Note: the PDK is modified. The flow below ran on IHP SG13G2 with a modified .lib file, in which the cells' delays, pin capacitances and power were randomly rescaled. The results are therefore not those of the original IHP SG13G2. The other PDK files (.lef, .gds, wire RC) are unchanged.

[config.mk]
export PLATFORM = ihp-sg13g2
export DESIGN_NAME = conv_px_serializer
export DESIGN_NICKNAME = d
export VERILOG_FILES = /design/src/rtl/conv_px_serializer_pkg.sv /design/src/rtl/conv_px_serializer.sv
export SDC_FILE = /design/constraint.sdc
export NUM_CORES = 1
export LEC_CHECK = 0
export ABC_AREA = 1
export BUFFER_PORTS_ARGS = -buffer_cell sg13g2_buf_2
export CAP_MARGIN = 10
export CORE_ASPECT_RATIO = 0.5
export CORE_MARGIN = 17
export CORE_UTILIZATION = 56
export CTS_CLUSTER_SIZE = 5
export DETAILED_ROUTE_END_ITERATION = 8
export GPL_TIMING_DRIVEN = 0
export LIB_FILES = /design/modified/sg13g2_stdcell_typ_1p20V_25C.lib
export PLACE_DENSITY = 0.9
export SLEW_MARGIN = 30
export SYNTH_ARGS = -nofsm -noshare
export SYNTH_HDL_FRONTEND = slang
export SYNTH_SLANG_ARGS = --single-unit
[constraint.sdc]
create_clock -name clk_i -period 9.8 [get_ports clk_i]
set_input_delay 1.47 -clock clk_i [delete_from_list [all_inputs] [get_ports clk_i]]
set_output_delay 1.47 -clock clk_i [all_outputs]
set_load 0.01 [all_outputs]
[src/rtl/conv_px_serializer_pkg.sv]
// conv_px_serializer_pkg: shared widths, frame constants and state type for the pixel serializer
package conv_px_serializer_pkg;
    localparam int KERNEL_NUM = 24;
    localparam int BITS_Q4_6 = 10;
    localparam int BYTE_W = 8;
    localparam int VEC_W = KERNEL_NUM * BITS_Q4_6;
    localparam int PAYLOAD_BYTES = VEC_W / BYTE_W;
    localparam int K_W = $clog2(PAYLOAD_BYTES);
    localparam logic [BYTE_W-1:0] FRAME_HEADER = 8'hA5;
    typedef logic [KERNEL_NUM-1:0][BITS_Q4_6-1:0] vector_8_Q4_6;
    typedef enum logic [1:0] {IDLE, HEADER, PAYLOAD, CHECKSUM} ser_state_t;
endpackage

[src/rtl/conv_px_serializer.sv]
// conv_px_serializer: captures a Q4.6 result vector and streams it as header, packed payload and XOR checksum bytes
module conv_px_serializer
    import conv_px_serializer_pkg::*;
(
    input  logic              clk_i,
    input  logic              reset_i,
    input  logic              px_rdy_i,
    input  vector_8_Q4_6      px_array_i,
    output logic [BYTE_W-1:0] byte_o,
    output logic              byte_valid_o,
    input  logic              byte_ready_i,
    output logic              busy_o,
    output logic              overrun_o
);
    localparam logic [K_W-1:0] K_LAST = K_W'(PAYLOAD_BYTES - 1);

    if ((VEC_W % BYTE_W) != 0) begin : g_width_check
        $error("KERNEL_NUM*BITS_Q4_6 must be a multiple of BYTE_W");
    end

    ser_state_t        state_q, state_d;
    logic [K_W-1:0]    k_q, k_d;
    logic [BYTE_W-1:0] csum_q, csum_d;
    logic [VEC_W-1:0]  buf_q, buf_d;
    logic              px_rdy_q;
    logic              overrun_q, overrun_d;
    logic [BYTE_W-1:0] pay_byte;
    logic              cap_edge, xfer, capture;

    assign pay_byte     = buf_q[{k_q, 3'b000} +: BYTE_W];
    assign byte_valid_o = state_q != IDLE;
    assign busy_o       = state_q != IDLE;
    assign overrun_o    = overrun_q;
    assign byte_o       = (state_q == HEADER)   ? FRAME_HEADER :
                          (state_q == PAYLOAD)  ? pay_byte :
                          (state_q == CHECKSUM) ? csum_q : '0;

    // Next-state: walk the frame on each transfer; a capture is only taken when idle or as the checksum leaves
    always_comb begin
        state_d   = state_q;
        k_d       = k_q;
        csum_d    = csum_q;
        buf_d     = buf_q;
        overrun_d = overrun_q;
        cap_edge  = px_rdy_i & ~px_rdy_q;
        xfer      = byte_valid_o & byte_ready_i;
        capture   = cap_edge & ((state_q == IDLE) | ((state_q == CHECKSUM) & xfer));
        case (state_q)
            HEADER:   if (xfer) state_d = PAYLOAD;
            PAYLOAD:  if (xfer) begin
                csum_d  = csum_q ^ pay_byte;
                k_d     = (k_q == K_LAST) ? '0 : k_q + K_W'(1);
                state_d = (k_q == K_LAST) ? CHECKSUM : PAYLOAD;
            end
            CHECKSUM: if (xfer) state_d = IDLE;
            default:  state_d = state_q;
        endcase
        if (cap_edge & ~capture) overrun_d = 1'b1;
        if (capture) begin
            buf_d   = px_array_i;
            csum_d  = '0;
            k_d     = '0;
            state_d = HEADER;
        end
    end

    // State registers; px_rdy_q resets high so a level already present at release is not an edge
    always_ff @(posedge clk_i or posedge reset_i) begin
        if (reset_i) begin
            state_q   <= IDLE;
            k_q       <= '0;
            csum_q    <= '0;
            buf_q     <= '0;
            px_rdy_q  <= 1'b1;
            overrun_q <= 1'b0;
        end else begin
            state_q   <= state_d;
            k_q       <= k_d;
            csum_q    <= csum_d;
            buf_q     <= buf_d;
            px_rdy_q  <= px_rdy_i;
            overrun_q <= overrun_d;
        end
    end
endmodule

[ihp-sg13g2_excerpts/config.mk]
# Some lines of ihp-sg13g2/config.mk
# A value set with ?= is a default, which the design's own settings replace.
export DONT_USE_CELLS += \
sg13g2_lgcp_1 \
sg13g2_sighold \
sg13g2_slgcp_1 \
sg13g2_dfrbp_2
export MIN_ROUTING_LAYER    ?= Metal2
export MAX_ROUTING_LAYER    ?= Metal5
[ihp-sg13g2_excerpts/tech.lef]
# Some lines of ihp-sg13g2/lef/sg13g2_tech.lef
LAYER Metal2
  TYPE ROUTING ;
  DIRECTION VERTICAL ;
  PITCH 0.48 ;
  WIDTH 0.20 ;
END Metal2
LAYER Metal3
  TYPE ROUTING ;
  DIRECTION HORIZONTAL ;
  PITCH 0.42 ;
  WIDTH 0.20 ;
END Metal3
LAYER Metal4
  TYPE ROUTING ;
  DIRECTION VERTICAL ;
  PITCH 0.48 ;
  WIDTH 0.20 ;
END Metal4
LAYER Metal5
  TYPE ROUTING ;
  DIRECTION HORIZONTAL ;
  PITCH 0.42 ;
  WIDTH 0.20 ;
END Metal5
# Some lines of ihp-sg13g2/lef/sg13g2_stdcell.lef
SITE CoreSite
  CLASS CORE ;
  SIZE 0.48 BY 3.78 ;
END CoreSite
[ihp-sg13g2_excerpts/setRC.tcl]
# Some lines of ihp-sg13g2/setRC.tcl
# kohm/um and pF/um, for estimates until the routed wires are extracted.
set_layer_rc -layer Metal2 -resistance 2.53519E-03 -capacitance 1.69121E-04
set_layer_rc -layer Metal3 -resistance 1.54329E-03 -capacitance 1.82832E-04
set_layer_rc -layer Metal4 -resistance 6.31424E-04 -capacitance 1.66454E-04
set_layer_rc -layer Metal5 -resistance 6.84051E-04 -capacitance 8.57431E-05
set_wire_rc -signal -resistance 2.07259E-03 -capacitance 1.73072E-04
set_wire_rc -clock -resistance 2.48603E-03 -capacitance 1.44812E-04
[ihp-sg13g2_excerpts/modified/cells.lib]
/* modified .lib (not the original values) */
/* An excerpt, not the whole library; the values are the modified ones that the flow read. It holds,
   for a selection of cell families, the type with the most instances after synthesis (run 1). Some
   cells of the worst setup path after layout (run 1) are included. Delay tables are given for some
   arcs of that path, cut to the rows and columns near its slews and loads. The other tables are
   samples, cut to their first index points. Everything else is left out. */
/* /design/modified/sg13g2_stdcell_typ_1p20V_25C.lib (modified) */
library (sg13g2_stdcell_typ_1p20V_25C) {
  delay_model : table_lookup;
  capacitive_load_unit (1,pf);
  leakage_power_unit : "1pW";
  time_unit : "1ns";
  voltage_unit : "1V";
  nom_voltage : 1.2;
  power_lut_template (POWER_7x7ds1) {
    variable_1 : input_transition_time;
    variable_2 : total_output_net_capacitance;
  }
  lu_table_template (TIMING_DELAY_7x7ds1) {
    variable_1 : input_net_transition;
    variable_2 : total_output_net_capacitance;
  }
  power_lut_template (passive_POWER_7x1ds1) {
    variable_1 : input_transition_time;
  }
  cell (sg13g2_a21oi_1) {
    area : 9.072;
    cell_leakage_power : 123.635;
    pin (Y) {
      direction : "output";
      function : "!((A1*A2)+B1)";
      timing () {
        related_pin : "A2";
        timing_sense : negative_unate;
        timing_type : combinational;
        cell_rise (TIMING_DELAY_7x7ds1) {
          index_1 ("0.0966, 0.174");
          index_2 ("0.001, 0.0234");
          values ( \
            "0.0889432, 0.235012", \
            "0.107146, 0.264799" \
          );
        }
      }
    }
    pin (A1) {
      direction : "input";
      capacitance : 0.00355643;
      rise_capacitance : 0.00352339;
      fall_capacitance : 0.00358947;
    }
    pin (A2) {
      direction : "input";
      capacitance : 0.0035984;
      rise_capacitance : 0.00365307;
      fall_capacitance : 0.00354373;
    }
    pin (B1) {
      direction : "input";
      capacitance : 0.00339638;
      rise_capacitance : 0.00347958;
      fall_capacitance : 0.00331319;
    }
  }
  cell (sg13g2_buf_4) {
    area : 14.5152;
    pin (X) {
      direction : "output";
      function : "A";
      timing () {
        related_pin : "A";
        timing_sense : positive_unate;
        timing_type : combinational;
        cell_rise (TIMING_DELAY_7x7ds1) {
          index_1 ("0.3294, 0.6408");
          index_2 ("0.001, 0.0936");
          values ( \
            "0.22694, 0.330189", \
            "0.305486, 0.419213" \
          );
        }
      }
    }
    pin (A) {
      direction : "input";
      capacitance : 0.00348002;
      rise_capacitance : 0.00362765;
      fall_capacitance : 0.0033324;
    }
  }
  cell (sg13g2_buf_8) {
    area : 23.5872;
    cell_leakage_power : 962.839;
    pin (X) {
      direction : "output";
      function : "A";
    }
    pin (A) {
      direction : "input";
      capacitance : 0.00805183;
      rise_capacitance : 0.00818632;
      fall_capacitance : 0.00791736;
    }
  }
  cell (sg13g2_dfrbpq_1) {
    area : 48.9888;
    cell_leakage_power : 474.78;
    pin (Q) {
      direction : "output";
      function : "IQ";
      timing () {
        related_pin : "CLK";
        timing_sense : non_unate;
        timing_type : rising_edge;
        cell_fall (TIMING_DELAY_7x7ds1) {
          index_1 ("0.0186, 0.0966");
          index_2 ("0.001, 0.0234, 0.039");
          values ( \
            "0.194399, 0.263489, 0.307101", \
            "0.241786, 0.311035, 0.35482" \
          );
        }
      }
    }
    pin (CLK) {
      direction : "input";
      capacitance : 0.00335131;
      rise_capacitance : 0.00359291;
      fall_capacitance : 0.00306944;
      internal_power () {
        rise_power (passive_POWER_7x1ds1) {
          index_1 ("0.0186, 0.0966");
          values ( \
            "0.0109363, 0.0105539" \
          );
        }
      }
    }
    pin (D) {
      direction : "input";
      capacitance : 0.00171774;
      rise_capacitance : 0.00170553;
      fall_capacitance : 0.00172996;
    }
    pin (RESET_B) {
      direction : "input";
      capacitance : 0.00615486;
      rise_capacitance : 0.00616687;
      fall_capacitance : 0.00614484;
    }
    ff (IQ,IQN) {
      clear : "RESET_B'";
      clocked_on : "CLK";
      next_state : "D";
    }
  }
  cell (sg13g2_inv_1) {
    area : 5.4432;
    cell_leakage_power : 83.7943;
    pin (Y) {
      direction : "output";
      function : "!(A)";
    }
    pin (A) {
      direction : "input";
      capacitance : 0.00301082;
      rise_capacitance : 0.00306516;
      fall_capacitance : 0.0029565;
    }
  }
  cell (sg13g2_inv_4) {
    area : 10.8864;
    pin (Y) {
      direction : "output";
      function : "!(A)";
      timing () {
        related_pin : "A";
        timing_sense : negative_unate;
        timing_type : combinational;
        cell_rise (TIMING_DELAY_7x7ds1) {
          index_1 ("0.174, 0.3294");
          index_2 ("0.001, 0.0936");
          values ( \
            "0.0383506, 0.161943", \
            "0.046414, 0.214315" \
          );
        }
      }
    }
    pin (A) {
      direction : "input";
      capacitance : 0.0117822;
      rise_capacitance : 0.0119934;
      fall_capacitance : 0.0115708;
    }
  }
  cell (sg13g2_mux2_1) {
    area : 18.144;
    cell_leakage_power : 389.216;
    pin (X) {
      direction : "output";
      function : "(!S*A0)+(S*A1)";
      timing () {
        related_pin : "A0";
        timing_sense : positive_unate;
        timing_type : combinational;
        cell_rise (TIMING_DELAY_7x7ds1) {
          index_1 ("0.0186, 0.0966");
          index_2 ("0.001, 0.0234");
          values ( \
            "0.0645429, 0.122237", \
            "0.0935559, 0.151521" \
          );
        }
      }
      internal_power () {
        related_pin : "S";
        rise_power (POWER_7x7ds1) {
          index_1 ("0.0186, 0.0966, 0.174");
          index_2 ("0.001, 0.0234");
          values ( \
            "0.0117998, 0.0122946", \
            "0.0116811, 0.0121507", \
            "0.0116405, 0.0120181" \
          );
        }
      }
    }
    pin (A0) {
      direction : "input";
      capacitance : 0.00316983;
      rise_capacitance : 0.00321823;
      fall_capacitance : 0.00312141;
    }
    pin (A1) {
      direction : "input";
      capacitance : 0.00328846;
      rise_capacitance : 0.00333667;
      fall_capacitance : 0.00324024;
    }
    pin (S) {
      direction : "input";
      capacitance : 0.00575735;
      rise_capacitance : 0.00581011;
      fall_capacitance : 0.00570459;
    }
  }
  cell (sg13g2_nand2_1) {
    area : 7.2576;
    cell_leakage_power : 145.43;
    pin (Y) {
      direction : "output";
      function : "!(A*B)";
      timing () {
        related_pin : "A";
        timing_sense : negative_unate;
        timing_type : combinational;
        cell_rise (TIMING_DELAY_7x7ds1) {
          index_1 ("0.0186, 0.0966");
          index_2 ("0.001, 0.0234");
          values ( \
            "0.0304421, 0.116393", \
            "0.0585655, 0.173547" \
          );
        }
      }
    }
    pin (A) {
      direction : "input";
      capacitance : 0.00277049;
      rise_capacitance : 0.00281053;
      fall_capacitance : 0.00273045;
    }
    pin (B) {
      direction : "input";
      capacitance : 0.002859;
      rise_capacitance : 0.00297219;
      fall_capacitance : 0.00274579;
    }
  }
  cell (sg13g2_nor2_1) {
    area : 7.2576;
    cell_leakage_power : 77.1189;
    pin (Y) {
      direction : "output";
      function : "!(A+B)";
    }
    pin (A) {
      direction : "input";
      capacitance : 0.00343597;
      rise_capacitance : 0.00340376;
      fall_capacitance : 0.00346817;
    }
    pin (B) {
      direction : "input";
      capacitance : 0.00329854;
      rise_capacitance : 0.00338183;
      fall_capacitance : 0.00321523;
    }
  }
  cell (sg13g2_nor2_2) {
    area : 10.8864;
    pin (Y) {
      direction : "output";
      function : "!(A+B)";
      timing () {
        related_pin : "B";
        timing_sense : negative_unate;
        timing_type : combinational;
        cell_fall (TIMING_DELAY_7x7ds1) {
          index_1 ("0.0966, 0.174");
          index_2 ("0.0234, 0.039");
          values ( \
            "0.0792153, 0.0995904", \
            "0.102706, 0.128769" \
          );
        }
      }
    }
    pin (A) {
      direction : "input";
      capacitance : 0.00655775;
      rise_capacitance : 0.00650609;
      fall_capacitance : 0.00660942;
    }
    pin (B) {
      direction : "input";
      capacitance : 0.00633288;
      rise_capacitance : 0.00649877;
      fall_capacitance : 0.00616699;
    }
  }
  cell (sg13g2_o21ai_1) {
    area : 9.072;
    cell_leakage_power : 181.095;
    pin (Y) {
      direction : "output";
      function : "!((A1+A2)*B1)";
      timing () {
        related_pin : "A2";
        timing_sense : negative_unate;
        timing_type : combinational;
        cell_rise (TIMING_DELAY_7x7ds1) {
          index_1 ("0.0186, 0.0966");
          index_2 ("0.001, 0.0234");
          values ( \
            "0.0526354, 0.194728", \
            "0.0791077, 0.226793" \
          );
        }
      }
      internal_power () {
        related_pin : "B1";
        rise_power (POWER_7x7ds1) {
          index_1 ("0.0186, 0.0966");
          index_2 ("0.001, 0.0234");
          values ( \
            "0.0017434, 0.00227209", \
            "0.00158552, 0.00202911" \
          );
        }
      }
    }
    pin (A1) {
      direction : "input";
      capacitance : 0.00330412;
      rise_capacitance : 0.0033949;
      fall_capacitance : 0.00321334;
    }
    pin (A2) {
      direction : "input";
      capacitance : 0.00327379;
      rise_capacitance : 0.00345699;
      fall_capacitance : 0.00309059;
    }
    pin (B1) {
      direction : "input";
      capacitance : 0.00314544;
      rise_capacitance : 0.00323363;
      fall_capacitance : 0.00305725;
    }
  }
  cell (sg13g2_xnor2_1) {
    area : 14.5152;
    cell_leakage_power : 233.72;
    pin (Y) {
      direction : "output";
      function : "!(A^B)";
      timing () {
        related_pin : "A";
        timing_sense : non_unate;
        timing_type : combinational;
        cell_rise (TIMING_DELAY_7x7ds1) {
          index_1 ("0.0186, 0.0966");
          index_2 ("0.001, 0.0234, 0.039");
          values ( \
            "0.0440608, 0.150996, 0.223841", \
            "0.0663696, 0.177052, 0.250192" \
          );
        }
      }
    }
    pin (A) {
      direction : "input";
      capacitance : 0.00657749;
      rise_capacitance : 0.00661633;
      fall_capacitance : 0.00653866;
    }
    pin (B) {
      direction : "input";
      capacitance : 0.00595332;
      rise_capacitance : 0.00597824;
      fall_capacitance : 0.0059284;
    }
  }
}
Results with the modified .lib:
After elaboration in Yosys (flattened, before gate mapping)
Cells that the tools add are included.

Input bits: 244. Flip-flop bits (word level): 257.

Bitwise gates (word level): 9. Add/sub/neg operators: 1. Shift-type cells: 1. Equality and inequality tests: 7. Reduce and logical (&&, ||, !) cells: 7. Muxes and demuxes: 16.

Operators by type and width (count): 240-bit by 9-bit variable part select with 8-bit output (1); 8-bit two-way mux (6); 5-bit two-way mux (4); 3-bit inequality test, second input constant (3); 2-bit two-way mux (4); 8-bit bitwise XOR (1); 2-bit one-hot mux with 3 select lines (1); 2-bit nonzero test (3); 5-bit by 1-bit adder with 5-bit output, second input constant (1); 1-bit AND (5); 5-bit == test, second input constant (1); 2-bit == test, second input constant (2); 4-bit AND reduction (1); 4-bit nonzero test (1); 2-bit by 1-bit == test with 1-bit output, second input constant (1); 2-bit logical NOT (1); 1-bit inverter (2); 2-bit AND reduction (1); 1-bit two-way mux (1); 1-bit bitwise OR (1).

Longest topological paths before layout
Gate-level depths: netlist (run 1).

Depth in word-level cells: 7. Gate-level depth with buffers: 14. Gate-level depth less buffers: 12.

Worst setup path after synthesis (run 1)
OpenSTA, ideal clock, no wires.

Path kind: register to output. Start point: reg k_q[0]. End point: out byte_o[0]. Required time: 8.330 ns. Path slack: 7.211 ns. Buffers on the path: 3. Stages on the path, launching flop included: 12. Arrival: 1.119 ns. Cells stage by stage: dfrbpq_1 buf_16 nand2_2 buf_8 buf_8 nor2_1 nor2_1 o21ai_1 nor2_1 nor3_2 nor2_2 o21ai_1.

Word-level cells in the longest chain between the ends: 3.

Ends and longest elaborated chain: from (decl) (line conv_px_serializer.sv:22) `logic [K_W-1:0] k_q, k_d;`; from (signal assigned) (line conv_px_serializer.sv:78) `k_q <= k_d;`; 240-bit by 9-bit variable part select with 8-bit output (line conv_px_serializer.sv:30) `assign pay_byte = buf_q[{k_q, 3'b000} +: BYTE_W];`; 8-bit two-way mux (line conv_px_serializer.sv:35) `(state_q == PAYLOAD) ? pay_byte :`; 8-bit two-way mux (line conv_px_serializer.sv:34) `assign byte_o = (state_q == HEADER) ? FRAME_HEADER :`; to (decl) (line conv_px_serializer.sv:9) `output logic [BYTE_W-1:0] byte_o,`.

No other way between the ends.

Worst setup path in the final report (run 1)
Start point: reg k_q[0]. End point: out byte_o[3].

Same word-level chain as after synthesis.

Cells and area after synthesis (run 1), for the excerpt's cell types
Instances and area: dfrbpq_1 (count 257, area of all instances 12590.1 um2); nor2_1 (count 211, area of all instances 1531.4 um2); o21ai_1 (count 187, area of all instances 1696.5 um2); mux2_1 (count 158, area of all instances 2866.8 um2); nand2_1 (count 130, area of all instances 943.5 um2); inv_1 (count 97, area of all instances 528.0 um2); a21oi_1 (count 37, area of all instances 335.7 um2); buf_8 (count 36, area of all instances 849.1 um2); nor2_2 (count 21, area of all instances 228.6 um2); buf_4 (count 14, area of all instances 203.2 um2); xnor2_1 (count 6, area of all instances 87.1 um2); inv_4 (count 4, area of all instances 43.5 um2); other types (13) (count 170, area of all instances 1725.5 um2); total (count 1328, area of all instances 23628.9 um2).

Worst setup path after layout (run 1), arc by arc
Extracted parasitics: loads include the wires, and delays are computed at the effective capacitance, not at the whole load.

Path kind: register to output. Clock arrival at the launching flip-flop: 0.3407 ns.

Arc by arc: dfrbpq_1 (timing arc CLK->Q, edges rise->fall, wire delay to the input 0.0000 ns, input slew 0.0280 ns, load 0.0174 pF, arc delay 0.2506 ns); buf_16 (timing arc A->X, edges fall->fall, wire delay to the input 0.0002 ns, input slew 0.0772 ns, load 0.0138 pF, arc delay 0.1138 ns); buf_1 (timing arc A->X, edges fall->fall, wire delay to the input 0.0001 ns, input slew 0.0252 ns, load 0.0686 pF, arc delay 0.2565 ns); inv_4 (timing arc A->Y, edges fall->rise, wire delay to the input 0.0030 ns, input slew 0.2633 ns, load 0.0260 pF, arc delay 0.0830 ns); buf_8 (timing arc A->X, edges rise->rise, wire delay to the input 0.0004 ns, input slew 0.0699 ns, load 0.0297 pF, arc delay 0.1121 ns); buf_1 (timing arc A->X, edges rise->rise, wire delay to the input 0.0001 ns, input slew 0.0362 ns, load 0.0819 pF, arc delay 0.3479 ns); buf_4 (timing arc A->X, edges rise->rise, wire delay to the input 0.0017 ns, input slew 0.4102 ns, load 0.0475 pF, arc delay 0.2995 ns); buf_1 (timing arc A->X, edges rise->rise, wire delay to the input 0.0009 ns, input slew 0.0913 ns, load 0.0968 pF, arc delay 0.4272 ns); o21ai_1 (timing arc A1->Y, edges rise->fall, wire delay to the input 0.0015 ns, input slew 0.4833 ns, load 0.0114 pF, arc delay 0.1814 ns); a21oi_1 (timing arc A2->Y, edges fall->rise, wire delay to the input 0.0002 ns, input slew 0.1245 ns, load 0.0145 pF, arc delay 0.1861 ns); nor2_1 (timing arc B->Y, edges rise->fall, wire delay to the input 0.0003 ns, input slew 0.1853 ns, load 0.0208 pF, arc delay 0.1325 ns); nor2_1 (timing arc A->Y, edges fall->rise, wire delay to the input 0.0006 ns, input slew 0.1030 ns, load 0.0163 pF, arc delay 0.1473 ns); nor2_2 (timing arc B->Y, edges rise->fall, wire delay to the input 0.0004 ns, input slew 0.1387 ns, load 0.0261 pF, arc delay 0.0960 ns); o21ai_1 (timing arc A2->Y, edges fall->rise, wire delay to the input 0.0002 ns, input slew 0.0640 ns, load 0.0097 pF, arc delay 0.1242 ns); buf_2 (timing arc A->X, edges rise->rise, wire delay to the input 0.0002 ns, input slew 0.1220 ns, load 0.0186 pF, arc delay 0.1573 ns).

Arrival: 3.2662 ns. Required time: 8.3300 ns. Path slack: 5.0638 ns.

Results with the modified .lib:
==> metrics.txt, run 1 <==
Seq pwr share between 40% and 50%; Root Buffer buf_16; max-slew violation count 0; initial antenna violation count 0; RePlAce Congestion around 0.50; I/O Buffers about 250; Core Region 40550 um^2; power density over the cells between 150 and 200 nW/um^2; CTS Sinks 257; Clock transition at path regs about 30 ps; area of the die between 50000 and 60000 um^2; Sw Share between 30% and 40%; HP Class register to register; RR Endpoint csum_q[3]; sequential-to-total area share from yosys stat between 50% and 60%; Crit. End Element output pin; P_sw approximately 1.7 mW; IO Pins approximately 260; max-fanout violation count 0; Placed Instances 1708; Final Cycle Share about half; Post-Syn Nets between 1500 and 2000; Place WS around 5800 ps; Nets roughly 2000; worst r2r path cells 14; HP Start buf_q[206]; Hold EP buf_q[206]; outcome finished clean; largest net degree at the start of global routing 11; n_taps 0; TritonRoute pass-1 iters 5; Gate Count Post-Synth about 1300; Synth Flop Type dfrbpq_1; vias post-DR about 13000; reg-to-reg slack, setup a little under 7000 ps; CTS buffer count 61; H-Tree Depth 3; TritonCTS clock tree done; Crit Path Category register to output pin; Post-Route WL 76510 um; LEAKAGE 1576 nW; Synth Warn # 1; Worst-Skew Late Latency around 340 ps; Synth cell types 25; final design area excluding fillers about 30000 um^2; maximum VDD drop between 2 and 3 mV; P&R area growth vs syn 26.18%; grt ovf 0; share of layout cells above drive strength 1 roughly a quarter; FF+latch count, synth ~260; Least-Margin Pin Slew between 500 and 600 ps; setup ws final 5064 ps; DRC viols 0; CTS resizes 0; combinational power share around a third; vias in the first global route between 10000 and 15000; endpoints failing setup 0; # Max-Cap Violations 0; RSZ-0062 raised after global routing no; global-route usage over all layers between 10% and 20%; Setup Buffers After CTS 0; clock tree buffer depth 3; Cell Area, Synth 23630 um^2; Worst Path Required ~8300 ps; CP Launch Type register; Setup Skew approximately 5.3 ps; FMAX 211.1 MHz; via density per instance approximately 7.4; die height roughly 180 um; Final Hold Fails 0; min cycle time layout 4736 ps; Pint approximately 4 mW; Post-DRT Antenna Nets 0; Post-DP HPWL 50110 um; CP Max Fanout 8; Worst EP arrival around 3300 ps; Rows 37; # diodes 0; drt wl/cell 43.10 um; Starting Density between 50 and 60%; Die Wd about 320 um; first-pass GRT wire length roughly 110000 um; dpl cell area 26850 um^2; syn_area_per_cell ~18 um^2; WHS Path Cells 2; DR iter-0 viols ~1700; CTS Hold Bufs 0; clock share of power between 20% and 30%; reg2reg start k_q[0]; Finished Layout Cells 1775; setup TNS 0 ps; Rel. slew slack slightly below 80%
==> power by group through the flow <==
stage               clock network, mW  logic (mW)  registers (mW)
global placement                    0        1.56            2.30
floorplan                           0        1.21            2.25
detailed placement                  0        1.69            2.27
finish                           1.40        1.89            2.29
CTS                              1.39        1.82            2.28
global route                     1.43        1.96            2.31
==> area by class of cell <==
class                   instances  area (um^2)
inverters                     101        571.5
clock inverters                 1        10.89
repair buffers                381         3226
multi-input cells             881         8999
flip-flops and latches        257        12590
plain buffers                  89         1468
fillers                      1362        10730
clock buffers                  65         2948
==> registers in the layout (all words and copies together) (netlist names) <==
signal,cells
px_rdy_q,1
buf_q,240
overrun_o,1
state_q,2
k_q,5
csum_q,8
==> cells in the final DEF, fill, tap and decap left out, types with 11 or more instances in the layout <==
cell      synthesis  routed
mux2_1          158     158
dfrbpq_1        257     257
nand2_1         130     130
nor3_1           58      58
buf_1             6     133
buf_4            14      14
buf_8            36      36
buf_2            31     285
inv_1            97      97
nor2b_2          11      11
buf_16            2      67
o21ai_1         187     187
nor2_2           21      21
nor2_1          211     211
nor2b_1          39      39
a21oi_1          37      37
==> synthesized netlist by cell type, types with 6 or more instances <==
cell type | count | area share (%)
nor3_1 | 58 | 2.2
inv_1 | 97 | 2.2
mux2_1 | 158 | 12
buf_8 | 36 | 3.6
o21ai_1 | 187 | 7.2
buf_1 | 6 | 0.18
buf_4 | 14 | 0.86
nor3_2 | 8 | 0.55
nand2_1 | 130 | 4.0
nor2_2 | 21 | 0.97
nor2b_1 | 39 | 1.5
nand2_2 | 7 | 0.32
buf_2 | 31 | 1.2
dfrbpq_1 | 257 | 53
a21oi_1 | 37 | 1.4
nor2_1 | 211 | 6.5
nor2b_2 | 11 | 0.59
xnor2_1 | 6 | 0.37
==> per-stage QoR <==
stage                     hold WS [ps]  util, %  power, mW
after detailed placement         344.5    66.21      3.962
after global routing             362.7    73.53      5.707
final                            352.5    73.53      5.588
after CTS                        356.0    73.51      5.491
after floorplan                  326.5        -      3.453
after global placement           338.1    63.96      3.856
==> worst max-delay path, stage by stage, from the launching register on <==
cell and delay [ps]:
dfrbpq_1 250, buf_16 110, buf_1 260, inv_4 80, buf_8 110, buf_1 350
buf_4 300, buf_1 430, o21ai_1 180, a21oi_1 190, nor2_1 130, nor2_1 150
nor2_2 100, o21ai_1 120, buf_2 160
==> cells by family after synthesis <==
kind of cell / synth area share [%]
xor gates and xnor gates: 0.3686
AOI/OAI and AO/OA: 8.761
and+or+nand+nor: 16.82
buffers and inverters: 8.631
DFF: 53.28
muxes: 12.13
==> layer usage <==
layer	wire, um	vias up	GRT usage (%)
Metal1	-	5451	-
Metal2	33930	6215	41.88
Metal3	28920	1382	22.91
Metal4	11860	140	4.639
Metal5	1806	-	0.7724
==> how the worst max path moves through the flow <==
stage	start	endpoint	cells after the start
after floorplan	reset_i	buf_q[0]	1
after global placement	reset_i	buf_q[195]	2
after detailed placement	k_q[0]	byte_o[6]	14
after CTS	k_q[0]	byte_o[3]	14
after global routing	k_q[0]	byte_o[3]	14
final	k_q[0]	byte_o[3]	14
Power figures use the tool's default switching activity.
==> run 2: changes to the inputs <==
==> constraint.sdc (replaced) <==
create_clock -name clk_i -period 4.9 [get_ports clk_i]
set_input_delay 0.735 -clock clk_i [delete_from_list [all_inputs] [get_ports clk_i]]
set_output_delay 0.735 -clock clk_i [all_outputs]
set_load 0.01 [all_outputs]
Results with the modified .lib:
==> run 2 against run 1 <==
Against the previous run: global-route usage increased by 0.14 points; worst hold slack improved by 2.7 ps; die area unchanged; first-iteration DRC count about the same; sequential cell count unchanged.
==> metrics.txt, run 2 (same netlist as run 1, synthesis figures left out) <==
Root Buffer buf_16; HP Class register to register; largest registers buf_q x240, csum_q x8, k_q x5; CTS Hold Bufs 0 (unchanged); final design area excluding fillers 29800 um^2 (about the same); grt ovf 0 (unchanged); Place WS 1629 ps (-4175 ps); CTS buffer count 61 (unchanged); RePlAce Congestion 0.4963 (-0.96%); Metal4 Use GR 4.517% (-0.12 points); combinational power share 34.0% (about the same); n_taps 0 (unchanged); via density per instance 7.448 (+0.24%); WHS Path Cells 2 (unchanged); endpoints failing setup 0 (unchanged); fillers 1346 (-1.2%); clock share of power 25.0% (about the same); CTS resizes 0 (unchanged); min cycle time layout between 4000 and 5000 ps; TritonRoute pass-1 iters 6 (+1); die height 179.3 um (unchanged); Hold EP buf_q[207]; Final Cycle Share 84.16%; Most flops, register buf_q; Pwr Total 11.22 mW (+100%); global-route usage over all layers 16.93% (+0.14 points); FMAX between 200 and 250 MHz; setup TNS 0 ps (unchanged); Setup Buffers After CTS 0 (unchanged); max-slew violation count 0 (unchanged); H-Tree Depth 3 (unchanged); Pint 7.822 mW (+100%); Metal2 Usage GRT 42.23% (+0.35 points); Worst Path Required 4160 ps (-4170 ps); outcome finished clean; Critical-path top delay cell buf_1; max reg flops 240 (unchanged); reg-to-reg slack, setup 1720 ps (-5100 ps); power density over the cells 376.6 nW/um^2 (+100%); I/O Buffers 254 (unchanged); Rel. slew slack 79.63% (+1.1 points); Worst EP arrival 3390 ps (+120 ps); Seq pwr share 40.9% (about the same); Least-Margin Pin Slew 510.7 ps (-27.37 ps); first-pass GRT wire length 109200 um (+1.0%); Post-DP HPWL 50180 um (+0.15%); CTS Sinks 257 (unchanged); dpl cell area 26840 um^2 (about the same); setup ws final 776.3 ps (-4288 ps); most used cell, CP buf_1; Final Hold Fails 0 (unchanged); Crit Path Category register to output pin; drt wl/cell 43.32 um (+0.49%); RSZ-0062 raised after global routing no; commonest non-fill, non-tap cell in the layout buf_2; reg2reg start k_q[0]; # diodes 0 (unchanged); Die Wd 324.5 um (unchanged); Largest stage delay, worst path 450 ps (+20 ps); TritonCTS clock tree done; # Max-Cap Violations 0 (unchanged); IO Pins 255 (unchanged); Rows 37 (unchanged); Crit. End Element output pin; P&R area growth vs syn 26.12% (about the same); highest-count cells in the layout ignoring fill and taps buf_2 (285), dfrbpq_1 (257), nor2_1 (211), o21ai_1 (187), mux2_1 (158); area of the die 58170 um^2 (unchanged); Post-DRT Antenna Nets 0 (unchanged); Setup Skew 9.490 ps (+4.197 ps); clock tree buffer depth 3 (unchanged); max-fanout violation count 0 (unchanged); LEAKAGE 1582 nW (+0.35%); busiest grt layer Metal2; vias post-DR 13210 (+0.13%); Core Region 40550 um^2 (unchanged); largest net degree at the start of global routing 11 (unchanged); Nets 2014 (-0.099%); initial antenna violation count 0 (unchanged); HP Start buf_q[207]; Hold WS 355.3 ps (+2.745 ps); Post-Route WL 76800 um (+0.38%); Finished Layout Cells 1773 (-0.11%); CP Launch Type register; DRC viols 0 (unchanged); vias in the first global route 12800 (-0.047%); worst-path cell chain buf_16, buf_1, inv_4, buf_8, buf_1, buf_4, buf_1, o21ai_1, a21oi_1, nor2_1, nor2_1, nor2_2, o21ai_1, buf_2; Metal3 usage 23.45% (+0.53 points); Starting Density 58.27% (unchanged); Sw Share 30.30% (+0.29 points); Clock transition at path regs 30 ps (about the same); Placed Instances 1706 (-0.12%); DR iter-0 viols 1653 (+0.061%); share of layout cells above drive strength 1 25.72% (+0.085 points); Worst-Skew Late Latency 350 ps (about the same); CP Max Fanout 8 (unchanged); worst r2r path cells 14 (unchanged); RR Endpoint csum_q[3]; post-layout util 73.50% (about the same); P_sw 3.401 mW (+100%); maximum VDD drop 10.54 mV (+310%)
run 2: cell types whose count changed in the layout (fill, tap and decap cells not counted):
| cell | previous run | this run |
|---|---|---|
| inv_1 | 97 | 96 |
| buf_1 | 133 | 131 |
| inv_2 | 0 | 1 |
run 2: final cells by class:
| cell class | count | area [um^2] | area share [%] |
|---|---|---|---|
| flip-flops and latches | 257 | 12590 | 42.25 |
| multi-input cells | 881 | 8999 | 30.20 |
| repair buffers | 379 | 3211 | 10.78 |
| clock buffers | 65 | 2948 | 9.893 |
| plain buffers | 89 | 1468 | 4.925 |
| inverters | 101 | 573.4 | 1.924 |
| clock inverters | 1 | 10.89 | 0.03653 |
run 2: routing by layer:
| layer | routed length [um] | vias up | part of all wire [%] |
|---|---|---|---|
| Metal2 | 33820 | 6185 | 44 |
| Metal1 | - | 5455 | - |
| Metal5 | 1250 | - | 1.6 |
| Metal3 | 29570 | 1471 | 38 |
| Metal4 | 12170 | 94 | 16 |
run 2: worst max-delay path, delay by kind of cell, from the launching register on:
| kind | cells | cell delay [ps] |
|---|---|---|
| AOI/OAI and AO/OA | 3 | 430 |
| buffers and inverters | 8 | 1900 |
| DFF | 1 | 260 |
| and+or+nand+nor | 3 | 450 |
run 2: how the worst max path moves through the flow:
stage,depth (start not counted),end,slack (ps),from
after CTS,14,byte_o[3],930,k_q[0]
after floorplan,1,buf_q[0],1110,reset_i
after detailed placement,14,byte_o[3],1630,k_q[0]
final,14,byte_o[3],780,k_q[0]
after global routing,14,byte_o[3],710,k_q[0]
after global placement,2,buf_q[194],140,reset_i
run 2: power by group through the flow:
| stage | Sequential (mW) | Combinational, mW | Clock [mW] |
|---|---|---|---|
| 5_1_grt | 4.64 | 3.98 | 2.86 |
| 2_1_floorplan | 4.46 | 2.41 | 0 |
| 3_3_place_gp | 4.55 | 3.11 | 0 |
| 6_report | 4.59 | 3.82 | 2.81 |
| 3_5_place_dp | 4.55 | 3.39 | 0 |
| 4_1_cts | 4.57 | 3.67 | 2.77 |
==> run 3: changes to the inputs <==
--- a/config.mk
+++ b/config.mk
@@ -10,12 +10,12 @@
 export CAP_MARGIN = 10
 export CORE_ASPECT_RATIO = 0.5
 export CORE_MARGIN = 17
-export CORE_UTILIZATION = 56
+export CORE_UTILIZATION = 51
 export CTS_CLUSTER_SIZE = 5
 export DETAILED_ROUTE_END_ITERATION = 8
 export GPL_TIMING_DRIVEN = 0
 export LIB_FILES = /design/modified/sg13g2_stdcell_typ_1p20V_25C.lib
-export PLACE_DENSITY = 0.9
+export PLACE_DENSITY = 0.86
 export SLEW_MARGIN = 30
 export SYNTH_ARGS = -nofsm -noshare
 export SYNTH_HDL_FRONTEND = slang
==> constraint.sdc (replaced) <==
create_clock -name clk_i -period 3.7 [get_ports clk_i]
set_input_delay 0.555 -clock clk_i [delete_from_list [all_inputs] [get_ports clk_i]]
set_output_delay 0.555 -clock clk_i [all_outputs]
set_load 0.01 [all_outputs]
Results with the modified .lib:
==> run 3 against run 2 <==
Against the previous run: worst hold slack improved by 2.1 ps; power rose by 29%; highest routed layer unchanged; non-clock buffer count fell by 1; global-route usage fell by 3.3 points; critical path depth rose by 2; die area rose by 8.3%; design area barely moved; sequential share of layout area barely moved; clock power rose by 30%; utilization fell by 7.0 points; critical path type unchanged; register-to-register slack got worse by 910 ps.
==> metrics.txt, run 3 (same netlist as run 1, synthesis figures left out) <==
outcome finished clean; P_sw 4.089 mW (+20%); Worst Path Required 3140 ps (-1020 ps); Least-Margin Pin Slew 506.5 ps (-4.260 ps); I/O Buffers 254 (unchanged); Rel. slew slack 79.80% (+0.17 points); CP Max Fanout 8 (unchanged); Root Buffer buf_16; Setup Skew 5.756 ps (-3.733 ps); CP Launch Type register; P&R area growth vs syn 26.10% (about the same); fillers 1906 (+42%); Post-Route WL 67980 um (-11%); n_taps 0 (unchanged); Worst-Skew Late Latency 340 ps (about the same); Die Wd 338.4 um (+4.3%); DRC viols 0 (unchanged); Final Cycle Share a little over nine tenths; commonest non-fill, non-tap cell in the layout buf_2; RSZ-0062 raised after global routing no; Post-DRT Antenna Nets 0 (unchanged); max reg flops 240 (unchanged); highest-count cells in the layout ignoring fill and taps buf_2 (286), dfrbpq_1 (257), nor2_1 (211), o21ai_1 (187), mux2_1 (158); clock share of power 25.3% (+0.3 points); global-route usage over all layers 13.67% (-3.3 points); Seq pwr share 41.7% (+0.8 points); CTS Hold Bufs 0 (unchanged); IO Pins 255 (unchanged); max-slew violation count 0 (unchanged); Sw Share 28.31% (-2.0 points); first-pass GRT wire length 96620 um (-11%); combinational power share 32.9% (-1.1 points); Worst EP arrival 3060 ps (-330 ps); max-fanout violation count 0 (unchanged); clock tree buffer depth 3 (unchanged); area of the die 63010 um^2 (+8.3%); vias in the first global route 11840 (-7.5%); endpoints failing setup 0 (unchanged); largest registers buf_q x240, csum_q x8, k_q x5; Post-DP HPWL 50560 um (+0.76%); Rows 39 (+5.4%); Core Region 44790 um^2 (+10%); largest net degree at the start of global routing 11 (unchanged); min cycle time layout approximately 3600 ps; Final Hold Fails 0 (unchanged); Crit Path Category register to output pin; Starting Density 52.75% (-5.5 points); TritonRoute pass-1 iters 4 (-2); H-Tree Depth 3 (unchanged); maximum VDD drop 6.752 mV (-36%); initial antenna violation count 0 (unchanged); TritonCTS clock tree done; Hold WS 357.3 ps (+2.066 ps); CTS buffer count 61 (unchanged); setup TNS 0 ps (unchanged); FMAX between 200 and 300 MHz; via density per instance 6.800 (-8.7%); power density over the cells 484.7 nW/um^2 (+29%); Clock transition at path regs 30 ps (about the same); RePlAce Congestion 0.4990 (+0.54%); DR iter-0 viols 1223 (-26%); grt ovf 0 (unchanged); share of layout cells above drive strength 1 25.79% (+0.071 points); Place WS 527.6 ps (-1102 ps); Crit. End Element output pin; Pint 10.35 mW (+32%); # Max-Cap Violations 0 (unchanged); setup ws final 80.39 ps (-695.9 ps); CTS Sinks 257 (unchanged); Most flops, register buf_q; HP Class register to register; vias post-DR 12050 (-8.8%); # diodes 0 (unchanged); die height 186.2 um (+3.9%); LEAKAGE 1980 nW (+25%); Nets 2013 (-0.050%); drt wl/cell 38.36 um (-11%)
==> run 3: cell types whose count changed in the layout (fill, tap and decap cells not counted), sizes merged <==
cell / change
buf: -1
==> run 3: power by group through the flow <==
stage	Sequential (mW)	Clock, mW	Combinational [mW]
6_report	6.03	3.66	4.75
3_3_place_gp	6.02	0	4.14
3_5_place_dp	6.02	0	4.47
4_1_cts	6.02	3.64	4.64
2_1_floorplan	5.90	0	3.19
5_1_grt	6.10	3.74	5.02
==> run 3: layer usage <==
metal   vias up  track usage [%]  wire (um)
Metal1     5452                -          -
Metal2     5647            34.48      33120
Metal3      894            19.76      26990
Metal4       56            2.240       6978
Metal5        -           0.3683        889
==> run 3: path summary, 6_finish.rpt <==
path	endpoint	startpoint	cells after the start	slack [ps]
setup / recovery	byte_o[6]	k_q[0]	16	80
hold / removal	buf_q[209]	buf_q[209]	2	360
setup reg to reg	csum_q[2]	k_q[0]	17	810
hold reg to reg	buf_q[209]	buf_q[209]	2	360
max in group asynchronous	buf_q[15]	reset_i	7	1500
min in group asynchronous	buf_q[234]	reset_i	4	1020
==> run 3: layout make-up <==
class | count | area, um^2 | share of cell area (%)
Clock inverter | 1 | 10.89 | 0.03654
Timing Repair Buffer | 378 | 3206 | 10.76
Inverter | 101 | 573.4 | 1.924
Sequential cell | 257 | 12590 | 42.25
Buffer | 89 | 1468 | 4.926
Clock buffer | 65 | 2948 | 9.895
Multi-Input combinational cell | 881 | 8999 | 30.20
==> run 3: repair_timing <==
| item | CTS | global route |
|---|---|---|
| setup buffers | 0 | 0 |
| resized for setup | 0 | 1 |
| endpoints found under the hold margin | 0 | 0 |
| endpoints found under the setup margin | 0 | 1 |
==> run 3: through the flow <==
stage	power (mW)	area, um^2	instances	util [%]
global placement	10.16	25940	1582	57.90
floorplan	9.098	23630	1328	-
CTS	14.29	29790	1771	66.50
finish	14.44	29800	1772	66.52
detailed placement	10.49	26830	1705	59.89
global route	14.86	29800	1772	66.52
==> run 3: worst max-delay path, stage by stage, from the launching register on <==
cell and delay (ps):
dfrbpq_1 260, buf_16 120, buf_1 300, inv_4 90, nand2_2 60, buf_8 110, buf_1 420, buf_16 230
buf_1 300, nor2b_1 110, nor2_1 110, a21oi_1 120, nor2b_1 140, nor3_2 70, nor2_2 90, o21ai_1 70
buf_2 120
